**src/rtl/ec_fpn_sub_mod_if.sv**
```systemverilog
// ec_fpn_sub_mod_if: stream beat bundle (data, tag, framing, handshake) used on both sides of the subtractor
interface ec_fpn_sub_mod_if #(
    parameter int DAT_BITS = 64,
    parameter int CTL_BITS = 8
);
    logic [DAT_BITS-1:0] dat;
    logic [CTL_BITS-1:0] ctl;
    logic sop, eop, err, val, rdy;
    modport master (output dat, ctl, sop, eop, err, val, input rdy);
    modport slave (input dat, ctl, sop, eop, val, output rdy);
endinterface

```
**src/rtl/ec_fpn_sub_mod.sv**
```systemverilog
// ec_fpn_sub_mod: word-serial a - b mod P; borrow chain on load, conditional add-back of P on emit
module ec_fpn_sub_mod #(
    parameter int FE_BITS = 384,
    parameter int ARITH_BITS = 64,
    parameter int CTL_BITS = 8,
    parameter logic [FE_BITS-1:0] P = 384'h1a0111ea397fe69a4b1ba7b6434bacd764774b84f38512bf6730d2a0f6b0f6241eabfffeb153ffffb9feffffffffaaab
) (
    input logic i_clk,
    input logic i_rst_n,
    ec_fpn_sub_mod_if.slave i_sub_if,
    ec_fpn_sub_mod_if.master o_sub_if
);
    localparam int AB = ARITH_BITS;
    localparam int DIV = FE_BITS / ARITH_BITS;
    localparam int KW = $clog2(DIV);
    typedef enum logic {LOAD, EMIT} state_t;
    state_t state;
    logic [AB-1:0] d [DIV];
    logic [AB-1:0] d_nx [DIV];
    logic [KW-1:0] k, kk, j, jn;
    logic [CTL_BITS-1:0] ctl_l;
    logic bw, corr, c, err_pend, restart, done, acc;
    logic [AB:0] diff, sum0, sum_n;
    always_comb begin
        acc = i_sub_if.val && i_sub_if.rdy;
        restart = i_sub_if.sop && k != '0;
        kk = restart ? '0 : k;
        diff = {1'b0, i_sub_if.dat[0+:AB]} - {1'b0, i_sub_if.dat[AB+:AB]} - {{AB{1'b0}}, bw && kk != '0};
        done = i_sub_if.eop || kk == KW'(DIV-1);
        // an early eop leaves the upper words as 0 - 0 - borrow, i.e. all-ones while the borrow persists
        for (int m = 0; m < DIV; m++)
            d_nx[m] = (KW'(m) == kk) ? diff[AB-1:0] : (done && KW'(m) > kk) ? {AB{diff[AB]}} : d[m];
        sum0 = {1'b0, d_nx[0]} + {1'b0, diff[AB] ? P[AB-1:0] : {AB{1'b0}}};
        jn = j + 1'b1;
        sum_n = {1'b0, d[jn]} + {1'b0, corr ? P[jn*AB +: AB] : {AB{1'b0}}} + {{AB{1'b0}}, c};
    end
    always_ff @(posedge i_clk or negedge i_rst_n) begin
        if (!i_rst_n) begin
            state <= LOAD;
            for (int m = 0; m < DIV; m++) d[m] <= '0;
            k <= '0;
            j <= '0;
            ctl_l <= '0;
            bw <= 1'b0;
            corr <= 1'b0;
            c <= 1'b0;
            err_pend <= 1'b0;
            i_sub_if.rdy <= 1'b0;
            o_sub_if.val <= 1'b0;
            o_sub_if.sop <= 1'b0;
            o_sub_if.eop <= 1'b0;
            o_sub_if.err <= 1'b0;
            o_sub_if.dat <= '0;
            o_sub_if.ctl <= '0;
        end else if (state == LOAD) begin
            i_sub_if.rdy <= !(acc && done);
            if (acc) begin
                for (int m = 0; m < DIV; m++) d[m] <= d_nx[m];
                if (kk == '0) ctl_l <= i_sub_if.ctl;
                if (restart || (done && (i_sub_if.eop != (kk == KW'(DIV-1))))) err_pend <= 1'b1;
                if (done) begin
                    state <= EMIT;
                    corr <= diff[AB];
                    k <= '0;
                    bw <= 1'b0;
                    j <= '0;
                    c <= sum0[AB];
                    o_sub_if.dat <= sum0[AB-1:0];
                    o_sub_if.ctl <= (kk == '0) ? i_sub_if.ctl : ctl_l;
                    o_sub_if.val <= 1'b1;
                    o_sub_if.sop <= 1'b1;
                    o_sub_if.eop <= 1'b0;
                    o_sub_if.err <= 1'b0;
                end else begin
                    k <= kk + 1'b1;
                    bw <= diff[AB];
                end
            end
        end else if (o_sub_if.rdy) begin
            if (j == KW'(DIV-1)) begin
                state <= LOAD;
                i_sub_if.rdy <= 1'b1;
                err_pend <= 1'b0;
                j <= '0;
                c <= 1'b0;
                o_sub_if.val <= 1'b0;
                o_sub_if.sop <= 1'b0;
                o_sub_if.eop <= 1'b0;
                o_sub_if.err <= 1'b0;
            end else begin
                j <= jn;
                c <= sum_n[AB];
                o_sub_if.dat <= sum_n[AB-1:0];
                o_sub_if.sop <= 1'b0;
                o_sub_if.eop <= jn == KW'(DIV-1);
                o_sub_if.err <= (jn == KW'(DIV-1)) && err_pend;
            end
        end
    end
endmodule

```
**src/flat_wrapper.sv**
```systemverilog
// flat-port wrapper written by rule: the top's interface ports become plain ports
module ec_fpn_sub_mod_flat 
#(
    parameter int FE_BITS = 384,
    parameter int ARITH_BITS = 64,
    parameter int CTL_BITS = 8,
    parameter logic [FE_BITS-1:0] P = 384'h1a0111ea397fe69a4b1ba7b6434bacd764774b84f38512bf6730d2a0f6b0f6241eabfffeb153ffffb9feffffffffaaab
)
  (i_clk, i_rst_n, i_sub_if_dat, i_sub_if_ctl, i_sub_if_sop, i_sub_if_eop, i_sub_if_val, i_sub_if_rdy, o_sub_if_dat, o_sub_if_ctl, o_sub_if_sop, o_sub_if_eop, o_sub_if_err, o_sub_if_val, o_sub_if_rdy);
  ec_fpn_sub_mod_if #(.DAT_BITS(2*(64)), .CTL_BITS(CTL_BITS)) i_sub_if_i ();
  ec_fpn_sub_mod_if #(.DAT_BITS((64)), .CTL_BITS(CTL_BITS)) o_sub_if_i ();
  input logic i_clk;
  input logic i_rst_n;
  input wire logic [$bits(i_sub_if_i.dat)-1:0] i_sub_if_dat;
  input wire logic [$bits(i_sub_if_i.ctl)-1:0] i_sub_if_ctl;
  input wire logic [$bits(i_sub_if_i.sop)-1:0] i_sub_if_sop;
  input wire logic [$bits(i_sub_if_i.eop)-1:0] i_sub_if_eop;
  input wire logic [$bits(i_sub_if_i.val)-1:0] i_sub_if_val;
  output wire logic [$bits(i_sub_if_i.rdy)-1:0] i_sub_if_rdy;
  output wire logic [$bits(o_sub_if_i.dat)-1:0] o_sub_if_dat;
  output wire logic [$bits(o_sub_if_i.ctl)-1:0] o_sub_if_ctl;
  output wire logic [$bits(o_sub_if_i.sop)-1:0] o_sub_if_sop;
  output wire logic [$bits(o_sub_if_i.eop)-1:0] o_sub_if_eop;
  output wire logic [$bits(o_sub_if_i.err)-1:0] o_sub_if_err;
  output wire logic [$bits(o_sub_if_i.val)-1:0] o_sub_if_val;
  input wire logic [$bits(o_sub_if_i.rdy)-1:0] o_sub_if_rdy;
  assign i_sub_if_i.dat = i_sub_if_dat;
  assign i_sub_if_i.ctl = i_sub_if_ctl;
  assign i_sub_if_i.sop = i_sub_if_sop;
  assign i_sub_if_i.eop = i_sub_if_eop;
  assign i_sub_if_i.val = i_sub_if_val;
  assign i_sub_if_rdy = i_sub_if_i.rdy;
  assign o_sub_if_dat = o_sub_if_i.dat;
  assign o_sub_if_ctl = o_sub_if_i.ctl;
  assign o_sub_if_sop = o_sub_if_i.sop;
  assign o_sub_if_eop = o_sub_if_i.eop;
  assign o_sub_if_err = o_sub_if_i.err;
  assign o_sub_if_val = o_sub_if_i.val;
  assign o_sub_if_i.rdy = o_sub_if_rdy;
  ec_fpn_sub_mod #(.FE_BITS(FE_BITS), .ARITH_BITS(ARITH_BITS), .CTL_BITS(CTL_BITS), .P(P)) u_core (.i_clk(i_clk), .i_rst_n(i_rst_n), .i_sub_if(i_sub_if_i), .o_sub_if(o_sub_if_i));
endmodule
```
**config.mk**
```make
export PLATFORM = ihp-sg13g2
export DESIGN_NAME = ec_fpn_sub_mod_flat
export DESIGN_NICKNAME = d
export VERILOG_FILES = /design/src/rtl/ec_fpn_sub_mod_if.sv /design/src/rtl/ec_fpn_sub_mod.sv /design/src/flat_wrapper.sv
export SDC_FILE = /design/constraint.sdc
export NUM_CORES = 2
export LEC_CHECK = 0
export ABC_AREA = 1
export BUFFER_PORTS_ARGS = -buffer_cell sg13g2_buf_2
export CORE_ASPECT_RATIO = 1.1
export CORE_MARGIN = 25
export CORE_UTILIZATION = 30
export DETAILED_ROUTE_END_ITERATION = 7
export PLACE_DENSITY = 0.55
export SKIP_CTS_REPAIR_TIMING = 1
export SLEW_MARGIN = 15
export SYNTH_ARGS = -nofsm -noshare
export SYNTH_HDL_FRONTEND = slang
export SYNTH_SLANG_ARGS = --single-unit
```
**constraint.sdc**
```tcl
create_clock -name i_clk -period 12.6 [get_ports i_clk]
set_input_delay 0 -clock i_clk [delete_from_list [all_inputs] [get_ports i_clk]]
set_output_delay 0 -clock i_clk [all_outputs]
set_load 0.01 [all_outputs]
```
### Yosys cells after proc, flatten, opt, wreduce, memory -nomap -nowiden

Cells that the tools add are included.

* logic and storage cells: 147
* latch bits: 0
* output and inout port bits: 77
* input bits: 142
* memory bits (writable): 0
* ROM bits: 0
* register bits after elaboration: 480
* memories: 0

* reductions and logical operators: 37
* mux-type cells: 61
* multiply operators: 0
* magnitude comparators: 6
* shifts and indexed selects: 1
* bitwise gates (word level): 2
* div/mod/pow operators: 0
* $add $sub $neg: 7
* eq/ne operators: 12

Operator list (count)
* 64-bit two-way mux: 20
* 384-bit by 10-bit indexed part select with 64-bit output, first input constant: 1
* 64-bit binary-select mux with 3-bit select: 1
* 64-bit by 64-bit adder with 65-bit output: 2
* 65-bit by 1-bit adder with 65-bit output: 1
* 64-bit by 64-bit subtractor with 65-bit output: 1
* 65-bit by 1-bit subtractor with 65-bit output: 1
* 1-bit two-way mux: 32
* 3-bit two-way mux: 7
* 3-bit AND reduction: 7
* 2-bit nonzero test: 8
* 4-bit AND reduction: 3
* 1-bit logical AND: 11
* 3-bit == test, second input constant: 3
* 8-bit two-way mux: 1
* 3-bit by 1-bit adder with 3-bit output, second input constant: 2
* 2-bit by 3-bit == test with 1-bit output, first input constant: 2
* 3-bit == test, first input constant: 2
* 2-bit by 3-bit greater-than comparator with 1-bit output, first input constant: 2
* 3-bit greater-than comparator, first input constant: 2
* 2-bit inequality test, second input constant: 3
* 3-bit nonzero test: 2
* 4-bit greater-or-equal comparator, second input constant: 1
* 3-bit NOT with 4-bit output: 1
* 8 further kinds: 10

### Logic depth before layout (Yosys ltp)

* depth in word-level cells: 11
* gate-level depth with buffers: 71
* mapped depth without buffers: 68

### Least setup slack after synthesis

Ideal clock, no wire load.

* kind: flip-flop to flip-flop
* start point: reg u_core.k[1]
* end point: reg, netlist name u_core.o_sub_if.dat[63]
* library setup time: 118 ps
* required time: 12482 ps
* buffers on the path: 4
* stages on the path, launching flop included: 69
* data arrival time: 3897 ps
* clock period less this slack: 4015 ps
* setup slack: 8585 ps
* cell sequence: dfrbpq_1 > buf_8 > inv_16 > nand2_2 > nand2_2 > buf_8 > nor2b_2 > nor2b_2 > a21oi_2 > nand2_2 > a21oi_2 > nand2_2 > nand2_2 > nand2_2 > nand2_2 > nand2_2 > nand2_2 > nand2_2 > (+33 left out) > xnor2_1 > nor2_2 > a21oi_1 > nor2_1 > nor3_2 > nand2_2 > nand2_2 > nand2_2 > nand2_2 > nand2_2 > nand3_1 > nand2_2 > nand2_2 > nand2_2 > nand2_1 > nand2_2 > nor2_2 > nor2b_2

* longest elaborated chain between the ends: 11
* elaborated cells on any way between the ends: 17
* those cells by class: 2 x add/sub; 1 x eq/ne; 6 x mux; 8 x reduce/logical

Ends and longest elaborated chain
* start, declared: line ec_fpn_sub_mod.sv:20 `logic [KW-1:0] k, kk, j, jn;`
* start signal, assigned: line ec_fpn_sub_mod.sv:75 `k <= kk + 1'b1;`
* 3-bit nonzero test: line ec_fpn_sub_mod.sv:26 `restart = i_sub_if.sop && k != '0;`
* 1-bit logical AND: line ec_fpn_sub_mod.sv:26
* 3-bit two-way mux *: line ec_fpn_sub_mod.sv:27 `kk = restart ? '0 : k;`
* 3-bit nonzero test: line ec_fpn_sub_mod.sv:28 `diff = {1'b0, i_sub_if.dat[0+:AB]} - {1'b0, i_sub_if.dat[AB+:AB]} - {{AB{1'b0}}, bw && kk != '0};`
* 1-bit logical AND: line ec_fpn_sub_mod.sv:28
* 65-bit by 1-bit subtractor with 65-bit output: line ec_fpn_sub_mod.sv:28
* 64-bit two-way mux (on tied branches): line ec_fpn_sub_mod.sv:32, ec_fpn_sub_mod.sv:33
* 64-bit by 64-bit adder with 65-bit output: line ec_fpn_sub_mod.sv:33 `sum0 = {1'b0, d_nx[0]} + {1'b0, diff[AB] ? P[AB-1:0] : {AB{1'b0}}};`
* 64-bit two-way mux: line ec_fpn_sub_mod.sv:61 `if (done) begin`
* 64-bit two-way mux: line ec_fpn_sub_mod.sv:57 `if (acc) begin`
* 64-bit two-way mux: line ec_fpn_sub_mod.sv:55 `end else if (state == LOAD) begin`

Mark *: on every way between the ends. The rest lies on a longest branch, timed or not. The select of a mux whose other input is x is not followed.
A chain may end at the register's enable or synchronous reset.

### Worst setup path in the final report

* start point: reg u_core.k[1]
* end point: reg, netlist name u_core.o_sub_if.dat[55]

* longest elaborated chain between the ends: 11
* elaborated cells on any way between the ends: 17
* those cells by class: 2 x add/sub; 1 x eq/ne; 6 x mux; 8 x reduce/logical

Ends and longest elaborated chain (line)
* 3-bit nonzero test: ec_fpn_sub_mod.sv:26
* 1-bit logical AND: ec_fpn_sub_mod.sv:26
* 3-bit two-way mux *: ec_fpn_sub_mod.sv:27
* 3-bit nonzero test: ec_fpn_sub_mod.sv:28
* 1-bit logical AND: ec_fpn_sub_mod.sv:28
* 65-bit by 1-bit subtractor with 65-bit output: ec_fpn_sub_mod.sv:28
* 64-bit two-way mux (on tied branches): ec_fpn_sub_mod.sv:32, ec_fpn_sub_mod.sv:33
* 64-bit by 64-bit adder with 65-bit output: ec_fpn_sub_mod.sv:33
* 64-bit two-way mux: ec_fpn_sub_mod.sv:61
* 64-bit two-way mux: ec_fpn_sub_mod.sv:57
* 64-bit two-way mux: ec_fpn_sub_mod.sv:55

Marked as above.

==> results by stage <==
STA:
- The headroom to the max-slew limit is 0.656.
- At the pin with the least slew margin, the transition time is 864 ps.
- The total count of hold-check failures in the final report was 0.
- Dividing the final minimum period by the clock period gives 0.448.
- The clock arrives with 77.8 ps of skew.
- The final worst slack is just under 7000 ps.
- The clock period could shrink to 5650 ps.
- The fmax is 177 MHz.
- Setup violations remaining at the end of the flow were counted as 0.
- The number of max-fanout violations in the final report is 1.
- The setup total negative slack is 0 ps.
- Setup repair after global routing left no endpoint under its margin.
- The total count of max-transition violations in the final report is 0.

Die:
- The die covers 253000 um2.
- The initial utilization of the core area, before any placement, comes to 0.302.
- The number of well taps is 0.
- The chip height is 525 um.
- The area of the core is just over 200000 um2.
- The die extent in x is 482 um.
- The site row count is 125.
- The I/O pin count is 219.

Worst setup path:
- For the worst setup path, the data required time is roughly 13000 ps.
- The most common cell type on the critical path is sg13g2_nand2_2.
- The critical path launch point type is a register.
- The critical path's largest stage delay is 320 ps.
- The class of the most critical setup path is reg -> reg.
- STA classifies the critical path endpoint as a register.
- Data on the critical path arrives at its endpoint at 5890 ps.
- Along the worst path, the maximum fanout reaches 8.
- The top cell family by delay on the critical path is simple AND/OR/NAND/NOR gates.
- Together, buffers and inverters on the worst path number 8.
- The slowest cell on the critical path is sg13g2_dfrbpq_1.

GRT:
- The first global-routing pass estimated 250 mm of wire.
- The pin count of the biggest net entering global routing is 17.
- Global routing finished with a remaining overflow of 0.
- For this run, the total global-route usage over all layers was measured as 0.0856.
- The initial antenna violation count is 0.
- The via count of the first global-routing pass is about 33k.

Placed design:
- The placer congestion estimate is 0.489.
- The number of cells after detailed placement is slightly above 5k.
- The worst-case setup slack after placement is slightly below 7000 ps.
- During placement, the flow inserted port buffers numbering 218.
- Detailed placement ended at an HPWL of 139 mm.

Clocking:
- The register clock-pin slew on the reported worst setup and hold paths is 30 ps.
- The total CTS buffers is 77.
- The H-tree depth is 4.
- The clock latency on the worst-skew pair is between 300 and 400 ps.
- For this design, the sink count on the clock tree is 480.
- The TritonCTS clock tree is done.
- The clock passes through at most 3 buffers.
- Clock tree synthesis selected as its root buffer the cell sg13g2_buf_16.

Logic synthesis:
- Yosys attributes the largest share of cell area to sg13g2_dfrbpq_1, sg13g2_nand2_1, sg13g2_a22oi_1, sg13g2_inv_1, sg13g2_nor2_1.
- By count the netlist is led by sg13g2_nand2_1, sg13g2_inv_1, sg13g2_a22oi_1.
- The most used flip-flop cell after synthesis is sg13g2_dfrbpq_1.
- The net count of the mapped netlist is 4932.
- The cell accounting for the most synthesized area is sg13g2_dfrbpq_1.
- The post-synth design cell area is between 60000 and 70000 um2.
- The count of unique library cells instantiated by Yosys is 40.
- The cell count after synthesis came out at 4790.
- The fraction of synthesized area in multiplexers is 0.00593.
- Of the total synthesized cell area, the portion taken by XOR and XNOR cells is 0.0538.
- Of the post-synthesis cell area, the dominant cell type holds 0.382.
- The average size of a mapped cell is 12.8 um2.
- After synthesis, the largest family of logic cells by area is simple AND/OR/NAND/NOR gates.
- The post-synthesis compound-gate area fraction is 0.179.
- Of the total synthesized cell area, the portion taken by AND, OR, NAND and NOR gates is 0.260.
- Synthesis inferred 480 register bits.
- The share of the Yosys chip area taken by registers is 0.382.
- The most numerous cell in the Yosys netlist is sg13g2_nand2_1.
- For this run, the number of Yosys warnings is 1.

Power:
- The overall power after layout is 9.05 mW.
- The static power due to leakage is 8800 nW.
- The power per cell area is 135 nW/um2.
- The worst ir drop on vdd is between 5 and 6 mV.

Outcome:
- The checks that failed: fanout limit.
- The flow ran to the end, but the final reports show violations.

Cells and area:
- The fraction of final layout cells sized beyond drive strength 1 is 0.112.
- The repair_antennas step left the layout with diodes totalling 0.
- The final layout contains 5362 nets.
- The number of fillers in the final layout is 13.7k.
- At the end of the flow the core is filled with cells to 0.330.
- From synthesis to final layout, the design area changed by 9.29%.
- Excluding fillers, the count of instances in the completed layout stands at 5222.

Detailed routing:
- The Metal2 routed wirelength after detailed routing is 85.7 mm.
- After detailed routing, the number of vias per cell comes to 6.32.
- The number of optimization iterations in the first detailed-route pass is 5.
- Dividing the detail-routed wire length by the instance count gives 32.6 um.
- For this block, the routed nets add up to around 170 mm of wire.
- The routed length on Metal3 is 78.6 mm.
- Once detail routing completed, the nets flagged for antenna violations numbered 0.
- Detailed routing placed a total of 5.83 mm of wire on Metal4.
- The number of vias after detailed routing is 33.0k.
- For this run, design rule violations remaining after detail routing come to 0.
- After the first detailed-routing iteration, the DRC count stood at around 2.1k.

Hold path:
- The path category of the worst min-delay check is in -> reg.

Flow run:
- The count of maximum capacitance violations is 0.
[logic make-up (layout without fill, tap and decap cells)]
logic type / after synthesis / after routing
buf+inv: 1027 / 1459
flops: 480 / 480
mux: 20 / 20
xor+xnor: 228 / 228
simple gates: 1958 / 1958
compound gates: 1077 / 1077
[worst reg2reg max path, delay by kind of cell (launching register included)]
kind            cells  stage delay, ps
simple gates       44            3310
flops               1             320
buf+inv             8            1350
compound gates      6             650
[per-layer routing]
metal,global-route usage,vias to the layer above,share of wire
Metal4,0.00188,12,0.034
Metal1,-,16800,-
Metal3,0.143,790,0.46
Metal5,0,-,0.00076
Metal2,0.203,15400,0.50
[final timing paths]
path                                  from                       to  slack, ps  cells after the start
max                            u_core.k[1]  u_core.o_sub_if.dat[55]       6950                     58
min                           i_sub_if_val              u_core.k[2]        110                      5
max reg2reg                    u_core.k[1]  u_core.o_sub_if.dat[55]       6950                     58
min reg2reg                u_core.err_pend      u_core.o_sub_if.err        220                      2
max in group asynchronous          i_rst_n            u_core.d[156]      10110                     11
min in group asynchronous          i_rst_n  u_core.o_sub_if.dat[63]        280                      2
[flip-flops by register name, summed over array words and instances (netlist names)]
register	cells
u_core.o_sub_if.dat	64
u_core.o_sub_if.sop	1
u_core.state	1
u_core.o_sub_if.val	1
u_core.corr	1
u_core.d	384
u_core.o_sub_if.ctl	8
u_core.k	3
u_core.j	3
u_core.i_sub_if.rdy	1
u_core.err_pend	1
u_core.o_sub_if.err	1
u_core.ctl_l	8
u_core.c	1
u_core.bw	1
u_core.o_sub_if.eop	1
[through the flow]
| step | hold WS, ps | instance area, um2 |
|---|---|---|
| after CTS | -137 | 67000 |
| after global routing | 8.92 | 67300 |
| after floorplan | 97.0 | 61500 |
| final | 107 | 67300 |
| after global placement | 246 | 63300 |
| after detailed placement | 247 | 63300 |
[final cells by class]
type	count	area (um2)	share of cell area
multi-input cells	3283	30700	0.456
clock buffers	81	3670	0.0546
inverters	728	4100	0.0609
flip-flops and latches	480	23500	0.350
repair buffers	650	5280	0.0785
[cell usage in the layout, fill, tap and decap left out, types with 2 or more instances in the layout]
master                Yosys  final
sg13g2_nand2_1          851    851
sg13g2_inv_1            696    696
sg13g2_a22oi_1          554    554
sg13g2_dfrbpq_1         480    480
sg13g2_nor2_1           424    424
sg13g2_buf_1            225    414
sg13g2_a21oi_1          293    293
sg13g2_buf_2             28    218
sg13g2_nand2_2          208    208
sg13g2_nand3_1          192    192
sg13g2_xnor2_1          183    183
sg13g2_o21ai_1          175    175
sg13g2_nor2b_1          105    105
sg13g2_buf_16            17     81
sg13g2_nand2b_1          56     56
sg13g2_xor2_1            45     45
sg13g2_nor3_1            35     35
sg13g2_a21o_1            30     30
sg13g2_and2_1            25     25
sg13g2_nor2_2            21     21
sg13g2_inv_2             21     21
sg13g2_mux2_1            19     19
sg13g2_dlygate4sd3_1      0     18
sg13g2_a221oi_1          17     17
sg13g2_inv_4              8      8
sg13g2_a21oi_2            8      8
sg13g2_nand4_1            7      7
sg13g2_nor2b_2            6      6
sg13g2_nor4_1             6      6
sg13g2_nand2b_2           6      6
sg13g2_or2_1              5      5
sg13g2_nand3b_1           5      5
sg13g2_nor3_2             3      3
sg13g2_inv_8              2      2
sg13g2_and3_1             2      2
[where the power goes]
group	internal, mW	switching (mW)
Clock	0.934	0.499
Combinational	1.52	2.83
Sequential	2.98	0.281
Total	5.43	3.61
Note: power is estimated with default switching activity, not from simulation.
